<file path="src/rtl/fetch_ctrl.sv">
// fetch_ctrl: instruction-fetch controller.
// Sequences the fetch PC and drives a single-outstanding instruction-memory
// request port. Returned instructions and their PCs go into a small FIFO
// that decode drains over a valid/ready handshake. A redirect from execute
// flushes the FIFO and drops any fetch that is still in flight.
//
// Optional feature: define FETCH_MISALIGN_CHECK_EN to add misalign_o, a
// one-cycle pulse flagging a redirect target with nonzero bits [1:0].
//
// Ports:
//   clk, reset                  rising-edge clock, async active-high reset
//   imem_req_o / imem_addr_o    fetch request and word-aligned address
//   imem_gnt_i                  request accepted this cycle
//   imem_rvalid_i/imem_rdata_i  in-order read response
//   redirect_i / redirect_pc_i  control-flow redirect from execute
//   instr_valid_o/instr_ready_i buffer head handshake to decode
//   instr_o / instr_pc_o        buffer head instruction and its PC
//   pc_o                        next fetch PC
//   misalign_o                  (optional) misaligned redirect pulse
module fetch_ctrl #(
    parameter logic [31:0] RESET_PC  = 32'h0000_0000,
    parameter int unsigned BUF_DEPTH = 2
) (
    input  logic        clk,
    input  logic        reset,
    output logic        imem_req_o,
    output logic [31:0] imem_addr_o,
    input  logic        imem_gnt_i,
    input  logic        imem_rvalid_i,
    input  logic [31:0] imem_rdata_i,
    input  logic        redirect_i,
    input  logic [31:0] redirect_pc_i,
    output logic        instr_valid_o,
    input  logic        instr_ready_i,
    output logic [31:0] instr_o,
    output logic [31:0] instr_pc_o,
`ifdef FETCH_MISALIGN_CHECK_EN
    output logic        misalign_o,
`endif
    output logic [31:0] pc_o
);

    localparam int unsigned AW = (BUF_DEPTH > 1) ? $clog2(BUF_DEPTH) : 1;
    localparam int unsigned CW = AW + 1;

    typedef enum logic [1:0] {
        BOOT  = 2'd0,
        REQ   = 2'd1,
        WAIT  = 2'd2,
        FLUSH = 2'd3
    } state_t;

    state_t        state_q, state_d;
    logic [31:0]   pc_q, pc_d;
    logic [31:0]   req_pc_q, req_pc_d;
    logic [31:0]   mem_instr [BUF_DEPTH];
    logic [31:0]   mem_pc    [BUF_DEPTH];
    logic [AW-1:0] wr_ptr_q, rd_ptr_q;
    logic [CW-1:0] count_q;
    logic          push, pop, flush;
    logic          slot_free, redirect_take;
    logic [31:0]   redirect_pc;

    // Redirects are ignored while booting; targets are forced word aligned.
    assign redirect_take = redirect_i && (state_q != BOOT);
    assign redirect_pc   = {redirect_pc_i[31:2], 2'b00};
    assign slot_free     = (count_q < CW'(BUF_DEPTH));

    // Count cannot grow in REQ (nothing outstanding), so once raised the
    // request holds with a stable address until granted or redirected.
    assign imem_req_o    = (state_q == REQ) && slot_free;
    assign imem_addr_o   = pc_q;
    assign pc_o          = pc_q;

    assign instr_valid_o = (count_q != '0);
    assign instr_o       = mem_instr[rd_ptr_q];
    assign instr_pc_o    = mem_pc[rd_ptr_q];
    assign pop           = instr_valid_o && instr_ready_i && !flush;

    // State and PC registers.
    always_ff @(posedge clk or posedge reset) begin
        if (reset) begin
            state_q  <= BOOT;
            pc_q     <= RESET_PC;
            req_pc_q <= RESET_PC;
        end else begin
            state_q  <= state_d;
            pc_q     <= pc_d;
            req_pc_q <= req_pc_d;
        end
    end

    // Next-state, PC sequencing, buffer push/flush decisions.
    always_comb begin
        state_d  = state_q;
        pc_d     = pc_q;
        req_pc_d = req_pc_q;
        push     = 1'b0;
        flush    = 1'b0;
        case (state_q)
            BOOT: begin
                state_d = REQ;
            end
            REQ: begin
                if (redirect_take) begin
                    flush = 1'b1;
                    pc_d  = redirect_pc;
                    // A fetch granted alongside the redirect is stale.
                    if (imem_req_o && imem_gnt_i) begin
                        state_d = FLUSH;
                    end
                end else if (imem_req_o && imem_gnt_i) begin
                    pc_d     = pc_q + 32'd4;
                    req_pc_d = pc_q;
                    state_d  = WAIT;
                end
            end
            WAIT: begin
                if (redirect_take) begin
                    flush   = 1'b1;
                    pc_d    = redirect_pc;
                    state_d = imem_rvalid_i ? REQ : FLUSH;
                end else if (imem_rvalid_i) begin
                    push    = 1'b1;
                    state_d = REQ;
                end
            end
            FLUSH: begin
                if (redirect_take) begin
                    flush = 1'b1;
                    pc_d  = redirect_pc;
                end
                if (imem_rvalid_i) begin
                    state_d = REQ;
                end
            end
            default: begin
                state_d = BOOT;
            end
        endcase
    end

    // Fetch buffer FIFO; flush takes priority over push and pop.
    always_ff @(posedge clk or posedge reset) begin
        if (reset) begin
            wr_ptr_q <= '0;
            rd_ptr_q <= '0;
            count_q  <= '0;
            for (int unsigned i = 0; i < BUF_DEPTH; i++) begin
                mem_instr[AW'(i)] <= '0;
                mem_pc[AW'(i)]    <= '0;
            end
        end else if (flush) begin
            wr_ptr_q <= '0;
            rd_ptr_q <= '0;
            count_q  <= '0;
        end else begin
            if (push) begin
                mem_instr[wr_ptr_q] <= imem_rdata_i;
                mem_pc[wr_ptr_q]    <= req_pc_q;
                wr_ptr_q            <= wr_ptr_q + AW'(1);
            end
            if (pop) begin
                rd_ptr_q <= rd_ptr_q + AW'(1);
            end
            if (push && !pop) begin
                count_q <= count_q + CW'(1);
            end else if (pop && !push) begin
                count_q <= count_q - CW'(1);
            end
        end
    end

`ifdef FETCH_MISALIGN_CHECK_EN
    // One-cycle flag for a taken redirect whose target was not word aligned.
    always_ff @(posedge clk or posedge reset) begin
        if (reset) begin
            misalign_o <= 1'b0;
        end else begin
            misalign_o <= redirect_take && (redirect_pc_i[1:0] != 2'b00);
        end
    end
`else
    // Low target bits are dropped silently in this build.
    logic unused_pc_bits;
    assign unused_pc_bits = ^redirect_pc_i[1:0];
`endif

endmodule

</file>
<file path="config.mk">
export PLATFORM = ihp-sg13g2
export DESIGN_NAME = fetch_ctrl
export DESIGN_NICKNAME = d
export VERILOG_FILES = /design/src/rtl/fetch_ctrl.sv
export SDC_FILE = /design/constraint.sdc
export NUM_CORES = 1
export LEC_CHECK = 0
export ABC_AREA = 1
export BUFFER_PORTS_ARGS = -buffer_cell sg13g2_buf_2
export CORE_MARGIN = 20
export CORE_UTILIZATION = 56
export CTS_BUF_LIST = sg13g2_buf_4 sg13g2_buf_8
export DETAILED_ROUTE_END_ITERATION = 8
export PLACE_DENSITY = 0.95
export SLEW_MARGIN = 20
export SYNTH_ARGS = -nofsm -noshare
export SYNTH_HDL_FRONTEND = slang
export SYNTH_SLANG_ARGS = --single-unit
</file>
<file path="constraint.sdc">
create_clock -name clk -period 6.5 [get_ports clk]
set_input_delay 1.95 -clock clk [delete_from_list [all_inputs] [get_ports clk]]
set_output_delay 1.95 -clock clk [all_outputs]
set_load 0.005 [all_outputs]
</file>
Yosys cells after proc, flatten, opt, wreduce, memory -nomap -nowiden
Index checks and enable logic that the tools add are counted.
{"block": "classes", "n_bitwise": 4, "n_reduce_logical": 23, "n_lt_le_gt_ge": 4, "mux": 33, "n_eq_ne": 6, "add_sub_neg": 5}
{"op": "two-way mux 32 bit", "count": 10}
{"op": "bitwise mux 64 bit", "count": 2}
{"op": "case mux 32 bit (2 select lines)", "count": 1}
{"op": "adder 32 x 3 -> 32 bit (second input constant)", "count": 1}
{"op": "demux 32 bit (select 1 bit)", "count": 1}
{"op": "two-way mux 2 bit", "count": 9}
{"op": "nonzero test 2 bit", "count": 5}
{"op": "two-way mux 1 bit", "count": 9}
{"op": "logical AND 1 bit", "count": 8}
{"op": "case mux 2 bit (4 select lines)", "count": 1}
{"op": "AND reduction 3 bit", "count": 2}
{"op": "== test 2 bit (second input constant)", "count": 2}
{"op": ">= comparator 2 bit (second input constant)", "count": 2}
{"op": "inequality test 2 x 1 -> 1 bit (second input constant)", "count": 2}
{"op": "NOT 1 -> 2 bit", "count": 2}
{"op": "zero test 1 bit", "count": 3}
{"op": "inequality test 3 x 2 -> 1 bit (second input constant)", "count": 1}
{"op": "nonzero test 3 bit", "count": 1}
{"op": "OR reduction 3 bit", "count": 1}
{"op": "adder 1 bit (second input constant)", "count": 2}
{"op": "adder 2 x 1 -> 2 bit (second input constant)", "count": 1}
{"op": "== test 2 x 1 -> 1 bit (second input constant)", "count": 1}
{"op": "zero test 2 bit", "count": 1}
{"op": "< comparator 2 x 1 -> 1 bit (second input constant)", "count": 1}
{"op": "5 further kinds", "count": 6}
{"block": "totals", "output_inout_bits": 130, "elab_cells": 85, "reg_bits": 198}

Logic depth before layout (Yosys ltp)
Gate-level depths: netlist of the first run.
{"block": "logic_depth", "depth_word": 10, "depth_mapped": 16, "depth_no_buf": 15}

Worst setup path before layout of the first run
OpenSTA, ideal clock, no wires.
{"block": "synth_timing", "kind": "input to register", "start": "input port redirect_i", "end": "register pc_q[28], in the netlist imem_addr_o[28]", "slack_ps": 3614, "path_buffers": 2, "arrival_time_ps": 2769, "cell_stages": 10, "path_cell_list": "inv_1 -> a21oi_1 -> inv_1 -> nand2_1 -> buf_1 -> inv_1 -> buf_1 -> a21oi_1 -> o21ai_1 -> nand2_1"}
{"block": "synth_between", "elab_chain_len": 3}
{"element": "from (decl)", "line_no": "31", "text": "input logic redirect_i,"}
{"element": "logical AND 1 bit *", "line_no": "65", "text": "assign redirect_take = redirect_i && (state_q != BOOT);"}
{"element": "inequality test 3 x 2 -> 1 bit (no line), or another cell as far along"}
{"element": "AND reduction 3 bit (no line) or case mux 32 bit (2 select lines) (tied branches)"}
{"element": "to (signal assigned)", "line_no": "88", "text": "pc_q <= pc_d;"}
{"element": "to (decl)", "line_no": "54", "text": "logic [31:0] pc_q, pc_d;"}
Mark *: on every way between the ends. The rest lies on a longest branch, timed or not.
A chain may end at the register's enable or synchronous reset.

Worst setup path after layout of the first run
{"block": "layout_timing", "start": "register rd_ptr_q", "end": "output port instr_o[7]"}
{"block": "layout_between", "elab_chain_len": 4}
{"element": "from (decl)", "line_no": "58", "text": "logic [AW-1:0] wr_ptr_q, rd_ptr_q;"}
{"element": "from (signal assigned)", "line_no": "164", "text": "rd_ptr_q <= rd_ptr_q + AW'(1);"}
{"element": "NOT 1 -> 2 bit (implied by the code)", "line_no": "76", "text": "assign instr_o = mem_instr[rd_ptr_q];"}
{"element": "two-way mux 32 bit (implied by the code) (3 in a row)", "line_no": "76"}
{"element": "to (decl)", "line_no": "35", "text": "output logic [31:0] instr_o,"}
No other way between the ends. The select of a mux whose other input is x is not followed.

==> metrics.yaml, run 1 <==
clk_path_buf_depth: 3
cts_buffers: 49
dr_total_vias: 7278
layout.cells.non_filler: 1214
drv_fanout: 1
path_clk_slew_ns: 0.03
finalNetCount: 1284
finalCritPeriodShare_pct: 58.9
avgViaCountPerCell: 6.00
vdd_ir_drop_max_v: 0.00242
worst_clock_skew_ns: 0.0130
violations: "fanout limit"
setup_viol: 0
yosysMostFrequentCell: "nand2_1"
ioPinCount: 200
crit_path_max_incr_delay_ns: 0.28
netlist.area_leader.share_pct: 58.1
dr_wl_metal3_mm: 13.5
ys_ff_latch: 190
hold_path.class: "reg -> reg"
clock_sinks: 190
final_antenna_net_count: 0
io_buffers: 191
postCtsSetupBuffers: 0
fp.dieW_um: 209
cp-start-kind: "flip-flop"
grt_max_degree: 17
reg2reg_setup_slack_ns: 3.67
power.density_nw_per_um2: 221
synth_cell_types: 23
wl_metal2_mm: 17.4
dr.first_iter.drc_count: 422
cp-end-kind: "primary output"
yosys-top-cells-count: "205 x nand2_1, 197 x o21ai_1, 190 x dfrbpq_1"
remaining_drc_errors: 0
grt_usage_pct: 9.83
rsz0062_at_grt: "false"
critPathBufInv: 5
required_ns: 4.55
slew_violations: 0
cp.arrival_ns: 1.88
clk_latency_ns: 0.31
slew_headroom_pct: 80.8
grt-ovfl-total: 0
post_cts_resized: 0
root_buffer: "buf_8"
status: "complete, but fails checks"
crit_chain: "buf_1 > buf_1 > buf_1 > buf_1 > mux2_1 > buf_2"
tightest_slew_ns: 0.482
grt_pass1_vias: 7307
maxCapViolations: 0
syn_area_per_cell_sq_um: 16.8
postSynthCellCount: 955
power.total_uw: 4210
leakage_uw: 0.706
tritoncts: "done"
htreeDepth: 5
routed_wl_mm: 32.5
first_pass_iters: 5
antenna_cells: 0
rows: 44
worstSetupPathType: "reg -> out"
crit_path_max_fanout: 8
cts_hold_buffers: 0
crit_family: "buffers and inverters"
ys.flop_type: "dfrbpq_1"
place_congestion: 0.583
synth_area_leaders: "dfrbpq_1 58%, o21ai_1 11%, nand2_1 9.3%"
dieHeight_um: 209
initial_core_util_pct: 57.1
die-area_sq_um: 43700
nWellTaps: 0
final_hold_viol_count: 0
ys_seq_area_share_pct: 58.1
core-area_sq_um: 28000
grt_pass1_wl_mm: 50.3
critPathMostFrequentCell: "buf_1"
post_drt_wl_per_cell_um: 26.8
area_growth_pct: 18.8
drive_above_1_share_pct: 20.5
synth_area_sq_um: 16000
hpwl_mm: 25.2
post-place-cells: 1163
min_period_ns: 3.83
worst_path_max_delay_cell: "buf_1"
synth_area_leader_cell: "dfrbpq_1"
grt_antenna_before_repair: 0
tns_ns: 0
fmax_ghz: 0.261
dr_wl_metal4_mm: 1.71
synth_warnings: 1
power breakdown:
group	internal [uW]	total (uW)	switching, uW
clock network	553	875	322
logic	505	1040	535
registers	2110	2300	184
total	3170	4210	1040
flip-flops by register name, summed over array words and instances (netlist names):
| signal | cells |
|---|---|
| imem_addr_o | 30 |
| mem_pc | 60 |
| count_q | 2 |
| rd_ptr_q | 1 |
| state_q | 2 |
| mem_instr | 64 |
| req_pc_q | 30 |
| wr_ptr_q | 1 |
per-layer routing:
layer | global-route usage [%] | vias up | share of wire [%]
Metal1 | - | 3738 | -
Metal2 | 26.1 | 3296 | 53
Metal3 | 14.1 | 244 | 41
Metal4 | 0.504 | 0 | 5.3
Metal5 | 0 | - | 0
cells in the final DEF, fill, tap and decap left out:
cell type and n:
a21o_1 8, a21oi_1 28, a22oi_1 7, buf_1 103
buf_2 191, buf_8 49, dfrbpq_1 190, inv_1 111
mux2_1 62, nand2_1 205, nand2_2 2, nand2b_1 8
nand3_1 9, nand3b_1 1, nand4_1 3, nor2_1 13
nor2_2 1, nor3_1 5, nor3_2 5, o21ai_1 197
or2_2 1, tielo 6, xnor2_1 9
layout make-up:
cell class	count	area, sq um
sequential	190	9310
fill	1243	9000
multi-input combinational	564	5430
timing repair buffer	294	2480
clock buffer	49	1160
inverter	109	593
tie	6	43.5
clock inverter	2	10.9
per-stage QoR:
| step | setup slack, ns | hold WS (ns) | cell area, sq um | util, % |
|---|---|---|---|---|
| after floorplan | 1.12 | 0.268 | 16000 | - |
| after global placement | 3.04 | 0.277 | 17900 | 63.7 |
| after detailed placement | 2.94 | 0.281 | 17900 | 63.7 |
| after CTS | 2.66 | 0.290 | 19000 | 67.9 |
| after global routing | 2.52 | 0.302 | 19000 | 67.9 |
| final | 2.67 | 0.287 | 19000 | 67.9 |
path summary, 6_finish.rpt:
| check | start | endpoint | cells past startpoint |
|---|---|---|---|
| min in group asynchronous | reset | mem_instr[53] | 2 |
| max in group asynchronous | reset | imem_addr_o[29] | 7 |
| worst min register to register | mem_instr[40] | mem_instr[40] | 2 |
| worst max-delay path | rd_ptr_q | instr_o[7] | 6 |
| worst min-delay path | mem_instr[40] | mem_instr[40] | 2 |
| worst max register to register | imem_addr_o[3] | imem_addr_o[28] | 14 |
worst min-delay path: cells and delay by family, from the launching register on:
| family | cells | cell delay, ns |
|---|---|---|
| DFF | 1 | 0.17 |
| and+or+nand+nor | 1 | 0.04 |
| AOI/OAI and AO/OA | 1 | 0.04 |
cells by family (layout without fill, tap and decap cells):
family	count (synthesis)	in the layout	synth area share (%)
XOR/XNOR	9	9	0.816
multiplexers	62	62	7.03
AND/OR/NAND/NOR	253	253	12.2
other	1	6	0.0453
AO/OA/AOI/OAI	240	240	13.9
flip-flops	190	190	58.1
buffers and inverters	200	454	7.93
Power figures use the tool's default switching activity.
==> run 2: changes to the inputs <==
- clock period: 6.5 -> 3.6 ns (I/O delays scaled with it)
==> run 2 against run 1 <==
The flow still finishes with violations (fanout limit). Routed wire length increased by 1.6%. Hold slack got worse by 0.0026 ns. Sequential power is 80% higher. Cell count up 0.49%. Via count grew 2.3%. First-iteration DRC count increased by 20%. Flip-flop and latch count did not move. Non-clock buffer count grew 6. Critical path depth increased by 8. Largest power group unchanged.
==> metrics.yaml, run 2 (synthesis results as in run 1) <==
fmax_ghz: 0.346
htreeDepth: 5  # unchanged
p_sw_share_pct: 24.8  # was 24.7%
multi_input_area_sq_um: 5430  # unchanged
power_frac_seq_pct: 54.5  # about the same
seq_area_sq_um: 9310  # unchanged
rows: 44  # unchanged
drv_fanout: 1  # unchanged
clk_path_buf_depth: 3  # unchanged
final_hold_viol_count: 0  # unchanged
post_drt_wl_per_cell_um: 27.1  # was 26.8 um
postCtsSetupBuffers: 0  # unchanged
cp-end-kind: "flip-flop"  # was primary output
clock_sinks: 190  # unchanged
crit_path_max_fanout: 5  # was 8
first_pass_iters: 4  # was 5
initial_core_util_pct: 57.1  # unchanged
most-common-layout-cells: "205 x nand2_1, 197 x o21ai_1, 193 x buf_2"  # was 205 x nand2_1, 197 x o21ai_1, 191 x buf_2
reg_top3: "mem_instr x64, mem_pc x60"  # unchanged
io_buffers: 191  # unchanged
path_clk_slew_ns: 0.03  # about the same
rsz0062_at_grt: "false"  # unchanged
hold_path.class: "reg -> reg"  # unchanged
power_frac_clock_pct: 20.5  # was 20.8%
die-area_sq_um: 43700  # unchanged
crit_path_max_incr_delay_ns: 0.34  # was 0.28 ns
rr_endpoint: "imem_addr_o[28]"  # unchanged
antenna_cells: 0  # unchanged
worst_path_max_delay_cell: "nand3_1"  # was buf_1
r2r_start: "imem_addr_o[3]"  # unchanged
cts_hold_buffers: 0  # unchanged
intPower_uw: 5730  # was 3170 uW
grt_pass1_wl_mm: 51.0  # was 50.3 mm
hpwl_mm: 25.3  # was 25.2 mm
routed_wl_mm: 33.0  # was 32.5 mm
post-place-cells: 1169  # was 1163
grt_usage_pct: 9.96  # was 9.83%
core-area_sq_um: 28000  # unchanged
cts_buffers: 49  # unchanged
setup_viol: 0  # unchanged
fin_util_pct: 68.0  # was 67.9%
reg2reg_setup_slack_ns: 0.71  # was 3.67 ns
pwr-share-comb_pct: 24.9  # was 24.7%
worst_clock_skew_ns: 0.00722  # was 0.0130 ns
status: "complete, but fails checks"  # unchanged
dieHeight_um: 209  # unchanged
root_buffer: "buf_8"  # unchanged
post_cts_resized: 0  # unchanged
tightest_slew_ns: 0.442  # was 0.482 ns
vdd_ir_drop_max_v: 0.00618  # was 0.00242 V
violations: "fanout limit"  # unchanged
dr_total_vias: 7445  # was 7278
finalNetCount: 1290  # was 1284
clk_latency_ns: 0.31  # about the same
remaining_drc_errors: 0  # unchanged
leakage_uw: 0.704  # was 0.706 uW
tns_ns: 0  # unchanged
fp.dieW_um: 209  # unchanged
slew_headroom_pct: 82.4  # was 80.8%
avgViaCountPerCell: 6.10  # was 6.00
required_ns: 3.78  # was 4.55 ns
grt-ovfl-total: 0  # unchanged
dr.first_iter.drc_count: 507  # was 422
ioPinCount: 200  # unchanged
post-place-ws_ns: 0.784  # was 2.94 ns
crit_chain: "nand2_2 > nor3_2 > nand4_1 > nor3_2 > nand4_1 > nor3_2 > nand4_1 > nor3_2 > nand3_1 > nor2_2 > nand2_2 > xnor2_1 > o21ai_1 > nand2_1"  # was buf_1 > buf_1 > buf_1 > buf_1 > mux2_1 > buf_2
critPathMostFrequentCell: "nor3_2"  # was buf_1
nWellTaps: 0  # unchanged
grt_pass1_vias: 7324  # was 7307
layout_setup_ws_ns: 0.708  # was 2.67 ns
maxCapViolations: 0  # unchanged
cp.arrival_ns: 3.08  # was 1.88 ns
grt_max_degree: 17  # unchanged
hold_ws_ns: 0.285  # was 0.287 ns
grt_antenna_before_repair: 0  # unchanged
place_congestion: 0.573  # was 0.583
fillCellCount: 1232  # was 1243
min_period_ns: 2.89
cp-start-kind: "flip-flop"  # unchanged
slew_violations: 0  # unchanged
power.density_nw_per_um2: 400  # was 221 nW/um^2
top_register: "mem_instr"  # unchanged
drive_above_1_share_pct: 20.7  # was 20.5%
area_growth_pct: 19.1  # was 18.8%
tritoncts: "done"  # unchanged
final_antenna_net_count: 0  # unchanged
hp-start: "mem_instr[32]"  # was mem_instr[40]
holdPathEnd: "mem_instr[32]"  # was mem_instr[40]
layout.cells.non_filler: 1220  # was 1214
final_common_cell: "nand2_1"  # unchanged
reg2reg_depth: 14  # unchanged
largest_reg_flops: 64  # unchanged
finalCritPeriodShare_pct: 80.3
switchingPower_uw: 1890  # was 1040 uW
min_delay_path_depth: 2  # unchanged
worstSetupPathType: "reg -> reg"  # was reg -> out
run 2: cell types whose count changed in the layout (fill, tap and decap cells not counted), sizes merged:
| cell | before | now |
|---|---|---|
| buf | 343 | 349 |
run 2: through the flow:
step / power, uW / cell area, sq um
after floorplan: 5200 / 16100
after global routing: 7970 / 19100
final: 7620 / 19100
after CTS: 7650 / 19100
after global placement: 5960 / 17900
after detailed placement: 6070 / 17900
run 2: worst max-delay path by stage:
stage	startpoint	end	slack [ns]	depth (start not counted)
2_1_floorplan	reset	count_q[0]	0.67	1
3_3_place_gp	imem_addr_o[3]	imem_addr_o[28]	0.97	14
3_5_place_dp	imem_addr_o[3]	imem_addr_o[28]	0.78	14
4_1_cts	imem_addr_o[3]	imem_addr_o[28]	0.76	14
5_1_grt	imem_addr_o[4]	imem_addr_o[30]	0.38	15
6_report	imem_addr_o[3]	imem_addr_o[28]	0.71	14
run 2: worst max-delay path: cells and delay by family, from the launching register on:
family	cells	cell delay, ns
AOI/OAI and AO/OA	1	0.09
xor gates and xnor gates	1	0.11
DFF	1	0.23
and+or+nand+nor	12	2.35
run 2: area by class of cell:
class / count / area share [%]
Inverter: 109 / 3.12
Multi-Input combinational cell: 564 / 28.5
Tie cell: 6 / 0.228
Clock inverter: 2 / 0.0571
Timing Repair Buffer: 300 / 13.3
Sequential cell: 190 / 48.8
Clock buffer: 49 / 6.06
run 2: layer usage:
| layer | global-route usage (%) | wire (um) |
|---|---|---|
| Metal2 | 26.2 | 17600 |
| Metal3 | 14.6 | 13700 |
| Metal4 | 0.443 | 1670 |
| Metal5 | 0 | 0 |
run 2: power by group through the flow:
stage	clock network (uW)	logic [uW]	registers [uW]
3_5_place_dp	0	1900	4170
6_report	1560	1900	4150
2_1_floorplan	0	1150	4050
5_1_grt	1660	2100	4210
4_1_cts	1580	1920	4150
3_3_place_gp	0	1820	4140
==> run 3: changes to the inputs <==
- CORE_UTILIZATION: 56 -> 51
- PLACE_DENSITY: 0.95 -> 0.92
- clock period: 3.6 -> 2.6 ns (I/O delays scaled with it)
==> run 3 against run 2 <==
The flow still finishes with violations (fanout limit). Critical path type unchanged. Sequential share of layout area decreased by 0.61 points. Clock power increased by 39%. Clock skew decreased by 0.00057 ns. Routed wire length about the same. Register-to-register slack got worse by 0.52 ns. Global-route usage decreased by 0.79 points. Combinational power increased by 40%. Cell count increased by 1.9%. Design area increased by 1.3%.
==> metrics.yaml, run 3 (synthesis results as in run 1) <==
antenna_cells: 0  # unchanged
dr_wl_metal3_mm: 13.9  # was 13.7 mm
slew_violations: 0  # unchanged
largest_reg_flops: 64  # unchanged
tritoncts: "done"  # unchanged
fin_util_pct: 62.9  # was 68.0%
area_growth_pct: 20.6  # was 19.1%
wl_metal2_mm: 17.7  # was 17.6 mm
final_area_sq_um: 19300  # was 19100 sq um
grt_pass1_wl_mm: 50.1  # was 51.0 mm
status: "complete, but fails checks"  # unchanged
layout_setup_ws_ns: 0.185  # was 0.708 ns
final_common_cell: "nand2_1"  # unchanged
rows: 46  # was 44
cp-end-kind: "flip-flop"  # unchanged
dieHeight_um: 217  # was 209 um
setup_viol: 0  # unchanged
fmax_ghz: 0.414  # was 0.346 GHz
clk_latency_ns: 0.31  # about the same
routed_wl_mm: 33.0  # about the same
reg_top3: "mem_instr x64, mem_pc x60"  # unchanged
finalNetCount: 1313  # was 1290
die-area_sq_um: 47200  # was 43700 sq um
maxCapViolations: 0  # unchanged
hold_path.class: "reg -> reg"  # unchanged
cp-start-kind: "flip-flop"  # unchanged
power.density_nw_per_um2: 548  # was 400 nW/um^2
place_congestion: 0.592  # was 0.573
clk_path_buf_depth: 3  # unchanged
power.total_uw: 10600  # was 7620 uW
grt_usage_pct: 9.17  # was 9.96%
violations: "fanout limit"  # unchanged
worst_clock_skew_ns: 0.00665  # was 0.00722 ns
remaining_drc_errors: 0  # unchanged
nWellTaps: 0  # unchanged
dr_total_vias: 7307  # was 7445
min_period_ns: 2.41  # was 2.89 ns
root_buffer: "buf_8"  # unchanged
most-common-layout-cells: "205 x nand2_1, 201 x buf_2, 197 x o21ai_1"  # was 205 x nand2_1, 197 x o21ai_1, 193 x buf_2
finalCritPeriodShare_pct: 92.9  # was 80.3%
grt_pass1_vias: 7260  # was 7324
vdd_ir_drop_max_v: 0.00906  # was 0.00618 V
tightest_slew_ns: 0.538  # was 0.442 ns
highest_layer: "Metal5"  # was Metal4
cp.arrival_ns: 2.60  # was 3.08 ns
avgViaCountPerCell: 5.88  # was 6.10
final_antenna_net_count: 0  # unchanged
tns_ns: 0  # unchanged
htreeDepth: 5  # unchanged
dr_wl_metal4_mm: 1.43  # was 1.67 mm
top_register: "mem_instr"  # unchanged
place_area_sq_um: 18100  # was 17900 sq um
fp.dieW_um: 217  # was 209 um
first_pass_iters: 5  # was 4
post-place-ws_ns: -0.00168  # was 0.784 ns
final_hold_viol_count: 0  # unchanged
path_clk_slew_ns: 0.03  # about the same
required_ns: 2.78  # was 3.78 ns
post_drt_wl_per_cell_um: 26.6  # was 27.1 um
leakage_uw: 0.855  # was 0.704 uW
drive_above_1_share_pct: 21.2  # was 20.7%
ioPinCount: 200  # unchanged
crit_path_max_fanout: 5  # unchanged
cts_buffers: 49  # unchanged
grt-ovfl-total: 0  # unchanged
grt_max_degree: 17  # unchanged
dr.first_iter.drc_count: 413  # was 507
cts_hold_buffers: 0  # unchanged
slew_headroom_pct: 78.5  # was 82.4%
hpwl_mm: 25.5  # was 25.3 mm
grt_antenna_before_repair: 0  # unchanged
initial_core_util_pct: 52.1  # was 57.1%
drv_fanout: 1  # unchanged
worstSetupPathType: "reg -> reg"  # unchanged
core-area_sq_um: 30700  # was 28000 sq um
io_buffers: 191  # unchanged
clock_sinks: 190  # unchanged
run 3: changes by cell type in the layout (fill, tap and decap cells not counted):
cell   before  now
buf_1     107  118
buf_2     193  201
buf_8      49   52
buf_4       0    1
inv_2       1    0
inv_4       0    1
run 3: repair_timing:
item,CTS,global route
resized for setup,0,0
setup buffers,1,5
pin swaps,2,1
setup endpoints to repair,2,7
run 3: report_power, final:
part	switching (uW)	internal, uW	total (uW)
registers	462	5280	5740
clock network	792	1380	2170
logic	1360	1300	2660
total	2610	7960	10600
run 3: area by class of cell:
cell class,count,area [sq um]
fillers,1456,11400
clock buffers,49,1160
clock inverters,2,10.9
multi-input cells,564,5430
tie cells,6,43.5
repair buffers,323,2770
flip-flops and latches,190,9310
inverters,109,599
run 3: per-layer routing:
metal,global-route usage [%],vias up
Metal1,-,3797
Metal3,13.7,220
Metal4,0.0745,4
Metal2,24.0,3286
Metal5,0,-
run 3: final timing paths:
path	startpoint	endpoint	slack [ns]	depth (start not counted)
setup / recovery	imem_addr_o[4]	imem_addr_o[28]	0.19	16
hold / removal	mem_pc[24]	mem_pc[24]	0.29	2
setup reg to reg	imem_addr_o[4]	imem_addr_o[28]	0.19	16
hold reg to reg	mem_pc[24]	mem_pc[24]	0.29	2
max in group asynchronous	reset	mem_pc[20]	1.20	5
min in group asynchronous	reset	count_q[0]	0.72	2
run 3: stage by stage:
step	hold WS, ns	std cells
2_1_floorplan	0.268	960
3_3_place_gp	0.275	1186
3_5_place_dp	0.281	1186
4_1_cts	0.290	1238
5_1_grt	0.298	1243
6_report	0.286	1243
run 3: worst max-delay path, stage by stage, from the launching register on:
cell	delay, ns
dfrbpq_1	0.21
inv_1	0.09
nor3_2	0.13
nand4_1	0.11
buf_2	0.11
nor3_2	0.13
nand4_1	0.17
nor3_2	0.19
nand4_1	0.13
buf_2	0.12
nor3_2	0.16
nand3_1	0.20
nor2_2	0.17
nand2_2	0.08
xnor2_1	0.10
o21ai_1	0.11
nand2_1	0.07
